--- src/rtl/apb_arb_pkg.sv ---
// Shared types and sizing helpers for the APB master arbiter.
package apb_arb_pkg;

  // Transfer sequencer states
  typedef enum logic [1:0] {
    IDLE   = 2'd0,
    SETUP  = 2'd1,
    ACCESS = 2'd2
  } arb_state_e;

  localparam int DEF_NUM_REQ     = 2;
  localparam int DEF_ADDR_W      = 12;
  localparam int DEF_DATA_W      = 32;
  localparam int DEF_TIMEOUT_CYC = 16;

  // Bits needed to hold values 0..max_val (at least 1)
  function automatic int cnt_width(input int max_val);
    int w;
    w = 1;
    while ((1 << w) <= max_val) w++;
    return w;
  endfunction

  // Bits needed to index n requesters (at least 1)
  function automatic int idx_width(input int n);
    return (n > 1) ? $clog2(n) : 1;
  endfunction

endpackage

--- src/rtl/rr_arbiter.sv ---
// Combinational round-robin picker: the first asserted request strictly
// after the pointer (wrapping) wins, so the last winner has lowest priority.
module rr_arbiter
  import apb_arb_pkg::*;
#(
  parameter int NUM_REQ = 2,
  parameter int IDX_W   = idx_width(NUM_REQ)
) (
  input  logic [NUM_REQ-1:0] req_i,
  input  logic [IDX_W-1:0]   ptr_i,
  output logic [NUM_REQ-1:0] grant_o,
  output logic [IDX_W-1:0]   grant_idx_o,
  output logic               any_o
);

  int               cand;
  logic [IDX_W-1:0] cand_idx;

  // Scan from farthest to nearest so the nearest requester after ptr wins
  always_comb begin
    grant_o     = '0;
    grant_idx_o = '0;
    any_o       = |req_i;
    cand        = 0;
    cand_idx    = '0;
    for (int off = NUM_REQ; off >= 1; off--) begin
      cand = int'(ptr_i) + off;
      if (cand >= NUM_REQ) cand = cand - NUM_REQ;
      cand_idx = IDX_W'(cand);
      if (req_i[cand_idx]) grant_idx_o = cand_idx;
    end
    if (any_o) grant_o[grant_idx_o] = 1'b1;
  end

endmodule

--- src/rtl/apb_master_arbiter.sv ---
// Shares one APB master port between NUM_REQ requesters. Requests are taken
// round-robin, one transfer in flight, and each completes with a one-cycle
// response pulse to its owner.
//
// Handshake: a request transfers on a cycle where req_valid[i] and
// req_ready[i] are both 1. req_ready is only raised at an arbitration point
// (IDLE, or the ACCESS cycle that completes or times out); requesters hold
// their fields stable while req_valid is 1 and must not wait on req_ready
// before raising req_valid.
module apb_master_arbiter
  import apb_arb_pkg::*;
#(
  parameter int NUM_REQ     = DEF_NUM_REQ,
  parameter int ADDR_W      = DEF_ADDR_W,
  parameter int DATA_W      = DEF_DATA_W,
  parameter int TIMEOUT_CYC = DEF_TIMEOUT_CYC
) (
  input  logic                       pclk,
  input  logic                       presetn,
  input  logic [NUM_REQ-1:0]         req_valid,
  output logic [NUM_REQ-1:0]         req_ready,
  input  logic [NUM_REQ-1:0]         req_write,
  input  logic [NUM_REQ*ADDR_W-1:0]  req_addr,
  input  logic [NUM_REQ*DATA_W-1:0]  req_wdata,
  input  logic [NUM_REQ*DATA_W/8-1:0] req_strb,
  output logic [NUM_REQ-1:0]         rsp_valid,
  output logic [DATA_W-1:0]          rsp_rdata,
  output logic                       rsp_err,
  output logic [ADDR_W-1:0]          paddr,
  output logic                       psel,
  output logic                       penable,
  output logic                       pwrite,
  output logic [DATA_W/8-1:0]        pstrb,
  output logic [DATA_W-1:0]          pwdata,
  input  logic [DATA_W-1:0]          prdata,
  input  logic                       pready,
  input  logic                       pslverr,
  output arb_state_e                 dbg_state_o
);

  localparam int STRB_W = DATA_W / 8;
  localparam int IDX_W  = idx_width(NUM_REQ);
  localparam int CNT_W  = cnt_width(TIMEOUT_CYC);
  localparam bit TO_EN  = (TIMEOUT_CYC > 0);

  arb_state_e         state_q, state_d;
  logic [IDX_W-1:0]   ptr_q, ptr_d;
  logic [IDX_W-1:0]   owner_q, owner_d;
  logic [CNT_W-1:0]   cnt_q, cnt_d;
  logic [ADDR_W-1:0]  paddr_q, paddr_d;
  logic               psel_q, psel_d;
  logic               penable_q, penable_d;
  logic               pwrite_q, pwrite_d;
  logic [STRB_W-1:0]  pstrb_q, pstrb_d;
  logic [DATA_W-1:0]  pwdata_q, pwdata_d;
  logic [NUM_REQ-1:0] rsp_valid_q, rsp_valid_d;
  logic [DATA_W-1:0]  rsp_rdata_q, rsp_rdata_d;
  logic               rsp_err_q, rsp_err_d;

  logic [NUM_REQ-1:0] arb_grant;
  logic [IDX_W-1:0]   arb_idx;
  logic               arb_any;
  logic               arb_pt;
  logic               timeout_hit;

  rr_arbiter #(
    .NUM_REQ (NUM_REQ),
    .IDX_W   (IDX_W)
  ) u_rr (
    .req_i       (req_valid),
    .ptr_i       (ptr_q),
    .grant_o     (arb_grant),
    .grant_idx_o (arb_idx),
    .any_o       (arb_any)
  );

  // Last allowed ACCESS cycle without pready; pready in that cycle still wins
  assign timeout_hit = TO_EN && (state_q == ACCESS) && !pready &&
                       (cnt_q == CNT_W'(TIMEOUT_CYC - 1));

  // Next-state, grant and response logic
  always_comb begin
    state_d     = state_q;
    ptr_d       = ptr_q;
    owner_d     = owner_q;
    cnt_d       = cnt_q;
    paddr_d     = paddr_q;
    pwrite_d    = pwrite_q;
    pstrb_d     = pstrb_q;
    pwdata_d    = pwdata_q;
    rsp_valid_d = '0;
    rsp_rdata_d = rsp_rdata_q;
    rsp_err_d   = rsp_err_q;
    req_ready   = '0;
    arb_pt      = 1'b0;

    case (state_q)
      IDLE: arb_pt = 1'b1;
      SETUP: begin
        state_d = ACCESS;
        cnt_d   = '0;
      end
      ACCESS: begin
        if (pready || timeout_hit) begin
          arb_pt               = 1'b1;
          state_d              = IDLE;
          rsp_valid_d[owner_q] = 1'b1;
          rsp_rdata_d          = (pready && !pwrite_q) ? prdata : '0;
          rsp_err_d            = pready ? pslverr : 1'b1;
        end else if (TO_EN) begin
          cnt_d = cnt_q + 1'b1;
        end
      end
      default: state_d = IDLE;
    endcase

    if (arb_pt && arb_any) begin
      req_ready = arb_grant;
      paddr_d   = req_addr[arb_idx*ADDR_W +: ADDR_W];
      pwrite_d  = req_write[arb_idx];
      pwdata_d  = req_wdata[arb_idx*DATA_W +: DATA_W];
      pstrb_d   = req_write[arb_idx] ? req_strb[arb_idx*STRB_W +: STRB_W] : '0;
      ptr_d     = arb_idx;
      owner_d   = arb_idx;
      state_d   = SETUP;
    end

    psel_d    = (state_d != IDLE);
    penable_d = (state_d == ACCESS);
  end

  // State, APB and response registers with synchronous active-low reset
  always_ff @(posedge pclk) begin
    if (!presetn) begin
      state_q     <= IDLE;
      ptr_q       <= IDX_W'(NUM_REQ - 1);
      owner_q     <= '0;
      cnt_q       <= '0;
      paddr_q     <= '0;
      psel_q      <= 1'b0;
      penable_q   <= 1'b0;
      pwrite_q    <= 1'b0;
      pstrb_q     <= '0;
      pwdata_q    <= '0;
      rsp_valid_q <= '0;
      rsp_rdata_q <= '0;
      rsp_err_q   <= 1'b0;
    end else begin
      state_q     <= state_d;
      ptr_q       <= ptr_d;
      owner_q     <= owner_d;
      cnt_q       <= cnt_d;
      paddr_q     <= paddr_d;
      psel_q      <= psel_d;
      penable_q   <= penable_d;
      pwrite_q    <= pwrite_d;
      pstrb_q     <= pstrb_d;
      pwdata_q    <= pwdata_d;
      rsp_valid_q <= rsp_valid_d;
      rsp_rdata_q <= rsp_rdata_d;
      rsp_err_q   <= rsp_err_d;
    end
  end

  assign paddr       = paddr_q;
  assign psel        = psel_q;
  assign penable     = penable_q;
  assign pwrite      = pwrite_q;
  assign pstrb       = pstrb_q;
  assign pwdata      = pwdata_q;
  assign rsp_valid   = rsp_valid_q;
  assign rsp_rdata   = rsp_rdata_q;
  assign rsp_err     = rsp_err_q;
  assign dbg_state_o = state_q;

endmodule

--- config.mk ---
export PLATFORM = asap7
export DESIGN_NAME = apb_master_arbiter
export DESIGN_NICKNAME = d
export VERILOG_FILES = /design/src/rtl/apb_arb_pkg.sv /design/src/rtl/rr_arbiter.sv /design/src/rtl/apb_master_arbiter.sv
export SDC_FILE = /design/constraint.sdc
export NUM_CORES = 1
export LEC_CHECK = 0
export ABC_AREA = 1
export ABC_CLOCK_PERIOD_IN_PS = 410
export BUFFER_PORTS_ARGS = -buffer_cell BUFx2_ASAP7_75t_R
export CORE_MARGIN = 0.75
export CORE_UTILIZATION = 43
export CORNER = TC
export DETAILED_ROUTE_END_ITERATION = 8
export GPL_TIMING_DRIVEN = 0
export PLACE_DENSITY = 0.71
export SYNTH_ARGS = -nofsm -noshare
export SYNTH_HDL_FRONTEND = slang
export SYNTH_SLANG_ARGS = --single-unit
--- constraint.sdc ---
# times in ps, capacitances in fF
create_clock -name pclk -period 410 [get_ports pclk]
set_input_delay 20.5 -clock pclk [delete_from_list [all_inputs] [get_ports pclk]]
set_output_delay 20.5 -clock pclk [all_outputs]
set_load 3 [all_outputs]
--- asap7_excerpts/config.mk ---
# From asap7/config.mk (excerpt)
# A value set with ?= is a default, which the design's own settings replace.
export DONT_USE_CELLS          = *x1p*_ASAP7* *xp*_ASAP7*
export DONT_USE_CELLS          += SDF* ICG*
export IO_PLACER_H             ?= M4
export IO_PLACER_V             ?= M5
export PLACE_DENSITY ?= 0.60
export MIN_ROUTING_LAYER       ?= M2
export MIN_CLK_ROUTING_LAYER   ?= M4
export MAX_ROUTING_LAYER       ?= M7
--- asap7_excerpts/tech.lef ---
# From asap7/lef/asap7_tech_1x_201209.lef (excerpt)
LAYER M2
  TYPE ROUTING ;
  DIRECTION HORIZONTAL ;
  WIDTH 0.018 ;
  PITCH 0.045 0.036 ;
END M2
LAYER M3
  TYPE ROUTING ;
  DIRECTION VERTICAL ;
  PITCH 0.036 ;
  WIDTH 0.018 ;
END M3
LAYER M4
  TYPE ROUTING ;
  DIRECTION HORIZONTAL ;
  PITCH 0.048 ;
  WIDTH 0.024 ;
END M4
LAYER M5
  TYPE ROUTING ;
  DIRECTION VERTICAL ;
  PITCH 0.048 ;
  WIDTH 0.024 ;
END M5
LAYER M6
  TYPE ROUTING ;
  DIRECTION HORIZONTAL ;
  PITCH 0.064 ;
  WIDTH 0.032 ;
END M6
LAYER M7
  TYPE ROUTING ;
  DIRECTION VERTICAL ;
  PITCH 0.064 ;
  WIDTH 0.032 ;
  TYPE ROUTING ;
  DIRECTION VERTICAL ;
END M7
# From asap7/lef/asap7sc7p5t_28_R_1x_220121a.lef (excerpt)
SITE asap7sc7p5t
  CLASS CORE ;
  SIZE 0.054 BY 0.270 ;
END asap7sc7p5t
--- asap7_excerpts/setRC.tcl ---
# From asap7/setRC.tcl (excerpt)
# Resistance in kohm and capacitance in fF, per um of wire. Final timing uses extracted values instead.
set_layer_rc -layer M2 -resistance 4.62311E-02 -capacitance 1.84542E-01
set_layer_rc -layer M3 -resistance 3.63251E-02 -capacitance 1.53955E-01
set_layer_rc -layer M4 -resistance 2.03083E-02 -capacitance 1.89434E-01
set_layer_rc -layer M5 -resistance 1.93005E-02 -capacitance 1.71593E-01
set_layer_rc -layer M6 -resistance 1.18619E-02 -capacitance 1.76146E-01
set_layer_rc -layer M7 -resistance 1.25311E-02 -capacitance 1.47030E-01
set_wire_rc -signal -resistance 3.23151E-02 -capacitance 1.73323E-01
set_wire_rc -clock -resistance 5.13971E-02 -capacitance 1.44549E-01
--- asap7_excerpts/cells.lib ---
/* An excerpt, not the whole library; the values are those that the flow read. It holds, for a
   selection of cell families, the type with the most total area after synthesis of the first run.
   It also covers part of the worst setup path after layout of the first run. Some of that path's
   arcs have their delay table, in full. The other tables are samples, cut to their first index
   points. All files have the units and conditions of the first. Everything else is left out. */
/* asap7/lib/NLDM/asap7sc7p5t_OA_RVT_TT_nldm_211120.lib.gz */
library (asap7sc7p5t_OA_RVT_TT_nldm_211120) {
  delay_model : table_lookup;
  capacitive_load_unit (1,ff);
  leakage_power_unit : "1pW";
  time_unit : "1ps";
  voltage_unit : "1V";
  nom_temperature : 25;
  nom_voltage : 0.7;
  operating_conditions (PVT_0P7V_25C) {
    process : 1;
    temperature : 25;
    voltage : 0.7;
  }
  lu_table_template (delay_template_7x7_x1) {
    variable_1 : input_net_transition;
    variable_2 : total_output_net_capacitance;
  }
  cell (OAI21x1_ASAP7_75t_R) {
    area : 0.11664;
    pin (Y) {
      direction : output;
      function : "(!A1 * !A2) + (!B)";
      max_capacitance : 46.08;
      timing () {
        related_pin : "A2";
        timing_sense : negative_unate;
        timing_type : combinational;
        cell_fall (delay_template_7x7_x1) {
          index_1 ("5, 10, 20, 40, 80, 160, 320");
          index_2 ("0.72, 1.44, 2.88, 5.76, 11.52, 23.04, 46.08");
          values ( \
            "7.93771, 10.0274, 14.1564, 22.3488, 38.6922, 71.3622, 136.674", \
            "9.15038, 11.2579, 15.4091, 23.6117, 39.9646, 72.624, 137.934", \
            "11.1191, 13.4981, 17.8524, 26.0543, 42.4635, 75.1129, 140.378", \
            "14.0621, 16.9359, 21.9755, 30.9006, 47.2554, 79.7916, 145.194", \
            "17.9028, 21.7487, 28.0838, 38.6772, 56.7831, 89.4328, 155.082", \
            "22.6691, 27.8013, 36.4449, 50.1675, 72.1214, 108.749, 174.267", \
            "28.2211, 35.3071, 47.0391, 65.5644, 94.2023, 138.655, 212.516" \
          );
        }
      }
    }
    pin (A1) {
      direction : input;
      capacitance : 1.1124;
    }
    pin (A2) {
      direction : input;
      capacitance : 0.952497;
    }
    pin (B) {
      direction : input;
      capacitance : 1.25069;
    }
  }
}
/* asap7/lib/NLDM/asap7sc7p5t_SEQ_RVT_TT_nldm_220123.lib */
library (asap7sc7p5t_SEQ_RVT_TT_nldm_220123) {
  lu_table_template (delay_template_7x7) {
    variable_1 : input_net_transition;
    variable_2 : total_output_net_capacitance;
  }
  power_lut_template (passive_power_template_7x1) {
    variable_1 : input_transition_time;
  }
  cell (DFFHQNx1_ASAP7_75t_R) {
    area : 0.2916;
    leakage_power () {
      value : 229.737;
    }
    pin (QN) {
      direction : output;
      function : "IQN";
      max_capacitance : 46.08;
      timing () {
        related_pin : "CLK";
        timing_sense : non_unate;
        timing_type : rising_edge;
        cell_rise (delay_template_7x7) {
          index_1 ("5, 10, 20, 40, 80, 160, 320");
          index_2 ("0.72, 1.44, 2.88, 5.76, 11.52, 23.04, 46.08");
          values ( \
            "46.8856, 51.7585, 59.6949, 73.0025, 96.6372, 142.289, 233.065", \
            "48.6113, 53.4897, 61.4278, 74.7336, 98.3684, 144.016, 234.801", \
            "51.8696, 56.7494, 64.6866, 77.9935, 101.628, 147.28, 238.056", \
            "57.2704, 62.1524, 70.0953, 83.3979, 107.046, 152.682, 243.462", \
            "64.7174, 69.5804, 77.5282, 90.8352, 114.478, 160.117, 250.894", \
            "74.8327, 79.7006, 87.6505, 100.964, 124.6, 170.263, 261.046", \
            "88.0252, 92.9301, 100.866, 114.184, 137.832, 183.475, 274.383" \
          );
        }
      }
    }
    pin (CLK) {
      direction : input;
      capacitance : 0.474736;
      internal_power () {
        when : "(!D * !QN)";
        fall_power (passive_power_template_7x1) {
          index_1 ("5, 10, 20");
          values ( \
            "0.573837, 0.570405, 0.564506" \
          );
        }
      }
    }
    pin (D) {
      direction : input;
      capacitance : 0.558822;
    }
    ff (IQN,IQNN) {
      clocked_on : "CLK";
      next_state : "!D";
    }
  }
}
/* asap7/lib/NLDM/asap7sc7p5t_SIMPLE_RVT_TT_nldm_211120.lib.gz */
library (asap7sc7p5t_SIMPLE_RVT_TT_nldm_211120) {
  lu_table_template (delay_template_7x7_x1) {
    variable_1 : input_net_transition;
    variable_2 : total_output_net_capacitance;
  }
  power_lut_template (power_template_7x7_x1) {
    variable_1 : input_transition_time;
    variable_2 : total_output_net_capacitance;
  }
  cell (AND3x1_ASAP7_75t_R) {
    area : 0.08748;
    leakage_power () {
      value : 100.76;
    }
    pin (Y) {
      direction : output;
      function : "(A * B * C)";
      max_capacitance : 46.08;
    }
    pin (A) {
      direction : input;
      capacitance : 0.589755;
    }
    pin (B) {
      direction : input;
      capacitance : 0.553015;
    }
    pin (C) {
      direction : input;
      capacitance : 0.55229;
    }
  }
  cell (NOR2x1_ASAP7_75t_R) {
    area : 0.08748;
    leakage_power () {
      value : 82.0628;
    }
    pin (Y) {
      direction : output;
      function : "(!A * !B)";
      max_capacitance : 46.08;
      timing () {
        related_pin : "B";
        timing_sense : negative_unate;
        timing_type : combinational;
        cell_fall (delay_template_7x7_x1) {
          index_1 ("5, 10, 20, 40, 80, 160, 320");
          index_2 ("0.72, 1.44, 2.88, 5.76, 11.52, 23.04, 46.08");
          values ( \
            "7.43746, 9.9339, 14.7059, 24.0768, 42.7838, 80.1094, 154.764", \
            "9.06089, 11.5417, 16.4448, 25.7787, 44.5342, 81.8424, 156.466", \
            "11.6821, 14.8341, 19.867, 29.299, 48.0189, 85.2409, 159.968", \
            "15.2783, 19.5744, 26.2043, 36.3938, 55.0684, 92.5107, 166.811", \
            "20.1884, 25.9605, 35.1044, 48.7026, 69.7167, 107.044, 181.205", \
            "26.9752, 34.8514, 47.2917, 66.0905, 94.0984, 135.964, 210.14", \
            "36.3657, 47.0843, 63.6853, 89.4632, 127.108, 184.665, 268.804" \
          );
        }
      }
      internal_power () {
        related_pin : "B";
        rise_power (power_template_7x7_x1) {
          index_1 ("5, 10, 20");
          index_2 ("0.72, 1.44, 2.88");
          values ( \
            "0.228081, 0.232551, 0.235763", \
            "0.22085, 0.227728, 0.229636", \
            "0.215885, 0.21955, 0.223622" \
          );
        }
      }
    }
    pin (A) {
      direction : input;
      capacitance : 1.00136;
    }
    pin (B) {
      direction : input;
      capacitance : 1.01718;
    }
  }
}
# Cells and area after synthesis of the first run, for the excerpt's cell types
# synth_cell_usage
cell,n,total_area_um2
DFFHQNx1,94,27.410
NOR2x1,95,8.311
AND3x1,79,6.911
OAI21x1,46,5.365
types not in the excerpt (21),365,30.880
total,679,78.878

# Cell delays on the worst setup path of the routed design of the first run
# Loads are pin plus wire capacitance. Wire resistance can move a delay away from a plain table lookup.
# layout_path_start
kind,flip-flop to output port
launch_clk_at_ps,65.1
# layout_arcs
cell,pins,edge_in_out,wire_delay_in_ps,input_transition_ps,load_cap_fF,cell_delay_ps,t_out_ps
DFFHQNx1,CLK->QN,rise->rise,0.0,28.8,5.08,76.9,142.1
NOR2x2,A->Y,rise->fall,0.6,57.4,4.33,28.6,171.2
NAND2x2,A->Y,fall->rise,0.4,30.7,3.29,23.0,194.6
OAI21x1,A2->Y,rise->fall,0.2,25.4,4.49,23.5,218.4
NAND3x2,A->Y,fall->rise,0.3,35.8,16.72,50.4,269.1
BUFx12f,A->Y,rise->rise,1.3,91.7,11.93,35.3,305.6
NOR2x1,B->Y,rise->fall,2.5,18.7,0.58,10.8,318.8
BUFx2,A->Y,fall->fall,0.0,13.9,3.29,25.2,344.0
# layout_path_end
arrival_ps,344.4
required_ps,389.5
setup_slack_ps,45.1

==> results.json, run 1 <==
{
  "worstSetupPathType": "reg2out",
  "dieWidth_um": 15.0,
  "worstMarginPinSlew_ps": 92.7,
  "synth_xor_area_share_pct": 0.203,
  "ys_seq_area_share_pct": 34.8,
  "cap_violations": 0,
  "synth_simple_gate_area_share_pct": 31.9,
  "finalSetupViolCount": 0,
  "cpPeakStageDelay_ps": 77,
  "p_leak_nw": 93.6,
  "clk_latency_ps": 66,
  "dieArea_um2": 226,
  "syn_area_um2": 78.9,
  "internal-power_mw": 0.475,
  "fmax_mhz": 2740,
  "cts_sinks": 94,
  "worstPathArrival_ps": 344,
  "numCtsBuffers": 9,
  "htreeDepth": 3,
  "final_area_um2": 104,
  "gp_congestion": 0.557,
  "drive_gt1_share_pct": 46.8,
  "syn_inst": 679,
  "wl_per_cell_um": 1.69,
  "fp.dieH_um": 15.0,
  "cp-start-kind": "flop",
  "num_antenna_cells": 0,
  "ys_seq_elements": 94,
  "cpMaxStageDelayCell": "DFFHQNx1",
  "cp_max_fo": 10,
  "initial_core_util_pct": 44.2,
  "cts_buffer_depth": 2,
  "rows": 49,
  "pwr-share-seq_pct": 43.2,
  "syn_nets": 815,
  "portBuffers": 223,
  "vias": 6275,
  "first_global_vias": 6314,
  "drt.antenna.violating_nets": 0,
  "dp_cells": 1000,
  "cellPowerDensity_nw_per_um2": 6740,
  "finalPower_mw": 0.698,
  "synth_adder_area_share_pct": 0,
  "min_path_type": "in2reg",
  "finClkSkew_ps": 5.59,
  "final.setup.tns_ps": 0,
  "pin_count": 226,
  "cts.clk_slew.worst_paths_ps": 29,
  "p_clk_share_pct": 23.9,
  "slew_violations": 0,
  "cts_setup_buffers": 0,
  "min_period_ps": 365,
  "path_cells": "NOR2x2 -> NAND2x2 -> OAI21x1 -> NAND3x2 -> BUFx12f -> NOR2x1 -> BUFx2",
  "worstPathRequired_ps": 390,
  "drt_pre_antenna_iters": 2,
  "hold_viol": 0,
  "yosys_warnings": 1,
  "core-area_um2": 179,
  "yosysUniqueCellTypes": 25,
  "combPwrFrac_pct": 32.9,
  "cpLargestDelayFamily": "simple AND/OR/NAND/NOR gates",
  "synth_comb_area_leader": "simple AND/OR/NAND/NOR gates",
  "first_iter_violations": 131,
  "setup.worst_path.end_class": "output pin",
  "grt.overflow.total": 0,
  "cts_tree": "built",
  "grt_max_degree": 15,
  "drc": 0,
  "nets": 1100,
  "final_cells": 1066,
  "rsz0062_at_grt": "no",
  "routed_wl_um": 1800,
  "path_buf_inv": 2,
  "synth_compound_area_share_pct": 20.4,
  "min_period_over_period_pct": 89.0,
  "status": "finished, final reports clean",
  "area_growth_pct": 31.2,
  "place_area_um2": 98.0,
  "grt_use_total_pct": 9.89,
  "grt_pass1_wl_um": 2900,
  "cts-root-buf": "BUFx4",
  "peakVddDrop_mv": 1.84,
  "avgSynthCellArea_um2": 0.116,
  "slew_headroom_pct": 71.0,
  "avgViaCountPerCell": 5.89,
  "detailed_place_hpwl_um": 1430,
  "switching_share_pct": 32.0,
  "switchingPower_mw": 0.223
}
-- flip-flops by register name, summed over array words and instances (netlist names) --
| name | count |
|---|---|
| rsp_valid | 2 |
| rsp_err | 1 |
| rsp_rdata | 32 |
| paddr | 12 |
| psel | 1 |
| pstrb | 4 |
| pwrite | 1 |
| cnt_q | 5 |
| ptr_q | 1 |
| owner_q | 1 |
| pwdata | 32 |
| dbg_state_o | 2 |
-- power by group through the flow --
stage / combinational, mW / clock, mW / sequential [mW]
6_report: 0.229 / 0.167 / 0.302
2_1_floorplan: 0.164 / 0 / 0.313
4_1_cts: 0.231 / 0.170 / 0.302
3_5_place_dp: 0.222 / 0 / 0.313
5_1_grt: 0.242 / 0.178 / 0.302
3_3_place_gp: 0.221 / 0 / 0.313
-- cells in the final DEF (no fill, tap or decap) --
cell type	synthesis	routed
AND2x2	65	65
AND2x4	1	1
AND3x1	79	79
AO21x1	47	47
AOI211x1	2	2
AOI21x1	22	22
AOI221x1	1	1
BUFx12f	5	5
BUFx2	29	304
BUFx24	0	1
BUFx3	5	5
BUFx4	0	9
BUFx4f	0	2
BUFx6f	10	10
DFFHQNx1	94	94
INVx1	105	105
INVx2	2	2
INVx3	1	3
NAND2x1	22	22
NAND2x2	1	1
NAND3x1	1	1
NAND3x2	2	2
NOR2x1	95	95
NOR2x2	8	8
OA21x2	34	34
OAI21x1	46	46
OR4x1	1	1
XNOR2x2	1	1
-- final timing paths --
path                              startpoint           end  slack (ps)  cells after the start
worst max-delay path                cnt_q[0]  req_ready[0]          45                      7
worst min-delay path            req_addr[22]     paddr[10]           7                      5
worst max register to register      cnt_q[0]      paddr[8]         125                      7
worst min register to register       owner_q  rsp_valid[0]          53                      1
-- final cells by class --
cell class	instances	area [µm²]
plain buffers	49	5.32
clock buffers	13	1.66
clock inverters	2	0.146
fillers	1016	75.1
inverters	108	4.78
multi-input cells	428	41.4
flip-flops and latches	94	27.4
well taps	98	2.86
repair buffers	274	20.0
-- cell families (layout without fill, tap and decap cells) --
| logic type | after synthesis | after routing |
|---|---|---|
| xor+xnor | 1 | 1 |
| compound gates | 152 | 152 |
| simple gates | 275 | 275 |
| buf+inv | 157 | 446 |
| flops | 94 | 94 |
-- layer usage --
layer	GRT usage, %	wire (µm)	up-vias
M1	-	-	2690
M2	20.9	698	3076
M3	19.1	815	355
M4	3.58	145	154
M5	4.97	138	0
M6	0	0	0
M7	0	0	-
-- stage by stage --
stage	utilization [%]	hold slack (ps)	setup slack (ps)
final	58.0	6.77	45.1
after global routing	58.0	3.48	28.0
after CTS	58.0	3.36	39.6
after detailed placement	54.9	51.4	118
after global placement	54.9	51.0	117
after floorplan	-	31.6	147
-- Yosys cell counts, drive strengths merged --
cell type / number / area share (%)
AOI211: 2 / 0.44
OAI21: 46 / 6.8
NAND2: 23 / 2.6
XNOR2: 1 / 0.20
INV: 108 / 6.1
AOI221: 1 / 0.26
DFFHQN: 94 / 35
BUF: 49 / 6.7
NOR2: 103 / 12
AO21: 47 / 5.2
NAND3: 3 / 0.94
OA21: 34 / 4.4
AND2: 66 / 7.4
AOI21: 22 / 3.3
OR4: 1 / 0.13
AND3: 79 / 8.8
-- worst reg2reg max path: cells and delay by family (launching register included) --
family                 cells  stage delay [ps]
AND/OR/NAND/NOR            4              116
flip-flops                 1               77
buffers and inverters      1               41
AO/OA/AOI/OAI              2               39
-- repair_timing --
item / CTS / global route
hold endpoints to repair: 49 / 0
hold buffers: 51 / 0
resized for setup: 0 / 0
Note: power is estimated with default switching activity, not from simulation.
==> run 2: changes to the inputs <==
--- a/config.mk
+++ b/config.mk
@@ -11,6 +11,7 @@
 export CORE_MARGIN = 0.75
 export CORE_UTILIZATION = 43
 export CORNER = TC
+export CTS_BUF_LIST = BUFx2_ASAP7_75t_R
 export DETAILED_ROUTE_END_ITERATION = 8
 export GPL_TIMING_DRIVEN = 0
 export PLACE_DENSITY = 0.71
==> run 2 against run 1 <==
Effect of this change:
- non-clock buffer count rose by 99
- die area did not move
- largest cell class unchanged
- maximum frequency is 2.5% lower
- critical path type unchanged
==> results.json, run 2 (synthesized netlist as in run 1, its figures left out) <==
{
  "numCtsBuffers": 9,
  "worstSetupPathType": "reg2out",
  "rows": 49,
  "place_area_um2": 98.0,
  "finalSetupViolCount": 0,
  "r2r_cells": 8,
  "holdPathEnd": "rsp_err",
  "initial_core_util_pct": 44.2,
  "fmax_mhz": 2670,
  "m2_length_um": 717,
  "cap_violations": 0,
  "peakVddDrop_mv": 1.78,
  "post-place-ws_ps": 118,
  "drc": 0,
  "min_period_over_period_pct": 91.3,
  "first_iter_violations": 117,
  "grt_use_total_pct": 10.3,
  "grt.overflow.total": 0,
  "final_common_cell": "BUFx2",
  "cp_max_fo": 10,
  "worstMarginPinSlew_ps": 93.4,
  "gp_congestion": 0.557,
  "nets": 1199,
  "cts_buffer_depth": 2,
  "finalPower_mw": 0.673,
  "drive_gt1_share_pct": 51.7,
  "fin_util_pct": 61.6,
  "final.setup.tns_ps": 0,
  "first_global_vias": 6808,
  "vias": 6753,
  "cp-start-kind": "flop",
  "dp_cells": 1000,
  "grt_pass1_wl_um": 3050,
  "pin_count": 226,
  "setup.worst_path.end_class": "output pin",
  "cts_sinks": 94,
  "htreeDepth": 3,
  "final_cells": 1165,
  "min_from": "pready",
  "wl_per_cell_um": 1.62,
  "drt.antenna.violating_nets": 0,
  "area_growth_pct": 39.5,
  "final_area_um2": 110,
  "m3_length_um": 879,
  "worstPathArrival_ps": 354,
  "hold_slack_ps": 6.17,
  "routed_wl_um": 1890,
  "drt_pre_antenna_iters": 2,
  "avgViaCountPerCell": 5.80,
  "core-area_um2": 179,
  "worstPathRequired_ps": 390,
  "detailed_place_hpwl_um": 1430,
  "final_cell_mix": "BUFx2 (412), INVx1 (105), NOR2x1 (95)",
  "reg2reg_slack_ps": 116,
  "r2r_start": "cnt_q[0]",
  "min_period_ps": 374,
  "hold-path-cell-count": 3,
  "dieWidth_um": 15.0,
  "post_cts_resize_count": 0,
  "status": "finished, final reports clean",
  "portBuffers": 223,
  "min_path_type": "in2reg",
  "cts-root-buf": "BUFx2",
  "clk_latency_ps": 70,
  "layout_setup_ws_ps": 35.6,
  "fp.dieH_um": 15.0,
  "wl_m4_um": 156,
  "p_leak_nw": 99.1,
  "cts_setup_buffers": 0,
  "cts.clk_slew.worst_paths_ps": 47,
  "slew_violations": 0,
  "cts_tree": "built",
  "nFillCells": 980,
  "finClkSkew_ps": 8.85,
  "r2r_end": "pwdata[25]",
  "dieArea_um2": 226,
  "rsz0062_at_grt": "no",
  "cellPowerDensity_nw_per_um2": 6110,
  "hold_viol": 0,
  "grt_max_degree": 15,
  "num_antenna_cells": 0,
  "slew_headroom_pct": 70.8
}
[run 2: layout make-up]
cell class / instances / area, µm² / share of cell area [%]
Buffer: 49 / 5.32 / 4.84
Clock buffer: 10 / 0.729 / 0.663
Sequential cell: 94 / 27.4 / 24.9
Multi-Input combinational cell: 428 / 41.4 / 37.6
Inverter: 108 / 4.78 / 4.35
Timing Repair Buffer: 373 / 27.2 / 24.7
Tap cell: 98 / 2.86 / 2.60
Clock inverter: 5 / 0.350 / 0.318
[run 2: timing repair]
| action | CTS | global route |
|---|---|---|
| hold buffers | 148 | 2 |
| endpoints found under the setup margin | 0 | 0 |
| hold endpoints to repair | 81 | 2 |
[run 2: critical path: stages (launching register included)]
cell      delay [ps]
DFFHQNx1          81
NOR2x2            29
NAND2x2           23
OAI21x1           24
NAND3x2           51
BUFx12f           35
NOR2x1            11
BUFx2             25
[run 2: per-layer routing]
metal	track usage, %	share of wire (%)	vias to the layer above
M1	-	-	2888
M2	21.8	38	3326
M3	20.3	47	381
M4	3.56	8.3	158
M5	4.92	7.2	0
M6	0	0	0
M7	0	0	-
[run 2: worst max-delay path by stage]
| stage | startpoint | endpoint | slack [ps] | cells after the start |
|---|---|---|---|---|
| after floorplan | cnt_q[0] | pwdata[22] | 147 | 7 |
| after global placement | cnt_q[0] | req_ready[0] | 117 | 7 |
| after detailed placement | cnt_q[0] | req_ready[0] | 118 | 7 |
| after CTS | cnt_q[0] | req_ready[0] | 29 | 7 |
| after global routing | cnt_q[0] | req_ready[0] | 16 | 7 |
| final | cnt_q[0] | req_ready[0] | 36 | 7 |
[run 2: power by group]
| group | total, mW | internal, mW | switching [mW] |
|---|---|---|---|
| clock network | 0.120 | 0.0291 | 0.0905 |
| registers | 0.301 | 0.295 | 0.00599 |
| logic | 0.252 | 0.119 | 0.133 |
==> run 3: changes to the inputs <==
--- a/config.mk
+++ b/config.mk
@@ -9,12 +9,11 @@
 export ABC_CLOCK_PERIOD_IN_PS = 410
 export BUFFER_PORTS_ARGS = -buffer_cell BUFx2_ASAP7_75t_R
 export CORE_MARGIN = 0.75
-export CORE_UTILIZATION = 43
+export CORE_UTILIZATION = 35
 export CORNER = TC
 export CTS_BUF_LIST = BUFx2_ASAP7_75t_R
 export DETAILED_ROUTE_END_ITERATION = 8
 export GPL_TIMING_DRIVEN = 0
-export PLACE_DENSITY = 0.71
 export SYNTH_ARGS = -nofsm -noshare
 export SYNTH_HDL_FRONTEND = slang
 export SYNTH_SLANG_ARGS = --single-unit
==> run 3 against run 2 <==
Effect of this change:
- maximum frequency barely moved
- die area rose by 20%
- worst setup slack got worse by 0.061 ps
- non-clock buffer count grew 26
- final area grew 2.1%
- count of clock-buffer cells in the layout shrank 1
==> results.json, run 3 (synthesized netlist as in run 1, its figures left out) <==
{
  "status": "finished, final reports clean",
  "final.setup.tns_ps": 0,
  "min_period_over_period_pct": 91.3,
  "finalSetupViolCount": 0,
  "cp-start-kind": "flop",
  "cts-root-buf": "BUFx2",
  "cts.clk_slew.worst_paths_ps": 47,
  "cap_violations": 0,
  "num_antenna_cells": 0,
  "reg2reg_slack_ps": 118,
  "peakVddDrop_mv": 1.96,
  "numCtsBuffers": 9,
  "cts_sinks": 94,
  "fmax_mhz": 2670,
  "cellPowerDensity_nw_per_um2": 6090,
  "cts_buffer_depth": 2,
  "r2r_end": "pwdata[25]",
  "wl_per_cell_um": 1.68,
  "cts_setup_buffers": 0,
  "grt_max_degree": 16,
  "nets": 1225,
  "worstPathArrival_ps": 354,
  "internal-power_mw": 0.446,
  "routed_wl_um": 2030,
  "dp_cells": 1012,
  "rows": 55,
  "slew_headroom_pct": 70.7,
  "final_cells": 1203,
  "detailed_place_hpwl_um": 1510,
  "p_leak_nw": 101,
  "final_common_cell": "BUFx2",
  "m4_usage_pct": 2.41,
  "switchingPower_mw": 0.238,
  "gp_congestion": 0.557,
  "initial_core_util_pct": 35.5,
  "m2_usage_pct": 19.4,
  "final_cell_mix": "BUFx2 (437), INVx1 (105), NOR2x1 (95)",
  "grt_pass1_wl_um": 3220,
  "cp_max_fo": 10,
  "crit_end": "req_ready[0]",
  "first_iter_violations": 98,
  "avgViaCountPerCell": 5.71,
  "switching_share_pct": 34.8,
  "dieWidth_um": 16.5,
  "core-area_um2": 222,
  "rsz0062_at_grt": "no",
  "grt_busiest_layer": "M3",
  "r2r_start": "cnt_q[0]",
  "crit_start": "cnt_q[0]",
  "htreeDepth": 3,
  "combPwrFrac_pct": 37.7,
  "min_path_type": "in2reg",
  "pin_count": 226,
  "worstMarginPinSlew_ps": 93.7,
  "setup.worst_path.end_class": "output pin",
  "dieArea_um2": 273,
  "slew_violations": 0,
  "grt.overflow.total": 0,
  "use_m3_pct": 19.5,
  "drc": 0,
  "worstSetupPathType": "reg2out",
  "p_clk_share_pct": 18.3,
  "drt_pre_antenna_iters": 3,
  "pwr-share-seq_pct": 44.0,
  "area_growth_pct": 42.4,
  "hold_viol": 0,
  "vias": 6874,
  "min_period_ps": 375,
  "finClkSkew_ps": 7.57,
  "clk_latency_ps": 70,
  "drive_gt1_share_pct": 52.9,
  "fp.dieH_um": 16.5,
  "cts_tree": "built",
  "grt_use_total_pct": 9.29,
  "worstPathRequired_ps": 390,
  "portBuffers": 223,
  "r2r_cells": 9,
  "drt.antenna.violating_nets": 0,
  "first_global_vias": 7080
}
==> run 3: cell types whose count changed in the layout (fill, tap and decap cells not counted) <==
| cell | previous run | this run |
|---|---|---|
| BUFx2 | 412 | 437 |
| INVx6 | 0 | 2 |
| INVx2 | 4 | 5 |
| INVx3 | 3 | 2 |
| INVx4 | 1 | 0 |
==> run 3: through the flow <==
| stage | total power, mW | instance area, µm² | setup slack (ps) | utilization (%) | hold WS [ps] |
|---|---|---|---|---|---|
| after floorplan | 0.476 | 78.9 | 147 | - | 31.6 |
| after global placement | 0.537 | 98.3 | 113 | 44.3 | 50.6 |
| after detailed placement | 0.537 | 98.3 | 117 | 44.3 | 51.0 |
| after CTS | 0.690 | 112 | 25.8 | 50.6 | 1.96 |
| after global routing | 0.711 | 112 | 12.0 | 50.6 | 0.918 |
| final | 0.684 | 112 | 35.5 | 50.6 | 7.12 |
==> run 3: layer usage <==
| metal | up-vias | wire [µm] |
|---|---|---|
| M1 | 2940 | - |
| M2 | 3445 | 759 |
| M3 | 332 | 985 |
| M4 | 157 | 151 |
| M5 | 0 | 130 |
| M6 | 0 | 0 |
| M7 | - | 0 |
==> run 3: worst max-delay path: stages, from the launching register on <==
cell      delay, ps
DFFHQNx1         81
NOR2x2           29
NAND2x2          23
OAI21x1          23
NAND3x2          52
BUFx12f          36
NOR2x1           12
BUFx2            26
==> run 3: how the worst min path moves through the flow <==
stage	start	endpoint	slack (ps)	depth (start not counted)
after floorplan	pslverr	rsp_err	32	2
after global placement	pslverr	rsp_err	51	3
after global routing	pready	rsp_err	0.9	3
after detailed placement	pslverr	rsp_err	51	3
final	pready	rsp_err	7	3
after CTS	pready	rsp_err	2	3
==> run 3: power by group through the flow <==
stage	Combinational, mW	Sequential [mW]	Clock (mW)
finish	0.258	0.301	0.125
global route	0.271	0.302	0.138
CTS	0.259	0.301	0.130
detailed placement	0.224	0.313	0
global placement	0.224	0.313	0
floorplan	0.164	0.313	0
==> run 3: final cells by class <==
class / count / area, µm²
Multi-Input combinational cell: 428 / 41.4
Tap cell: 110 / 3.21
Clock inverter: 6 / 0.481
Buffer: 49 / 5.32
Fill cell: 1258 / 110
Clock buffer: 9 / 0.656
Sequential cell: 94 / 27.4
Inverter: 108 / 4.78
Timing Repair Buffer: 399 / 29.1
==> run 3: repair_timing <==
action / CTS / global route
hold buffers: 176 / 0
hold endpoints to repair: 82 / 0
gates resized for setup: 0 / 0
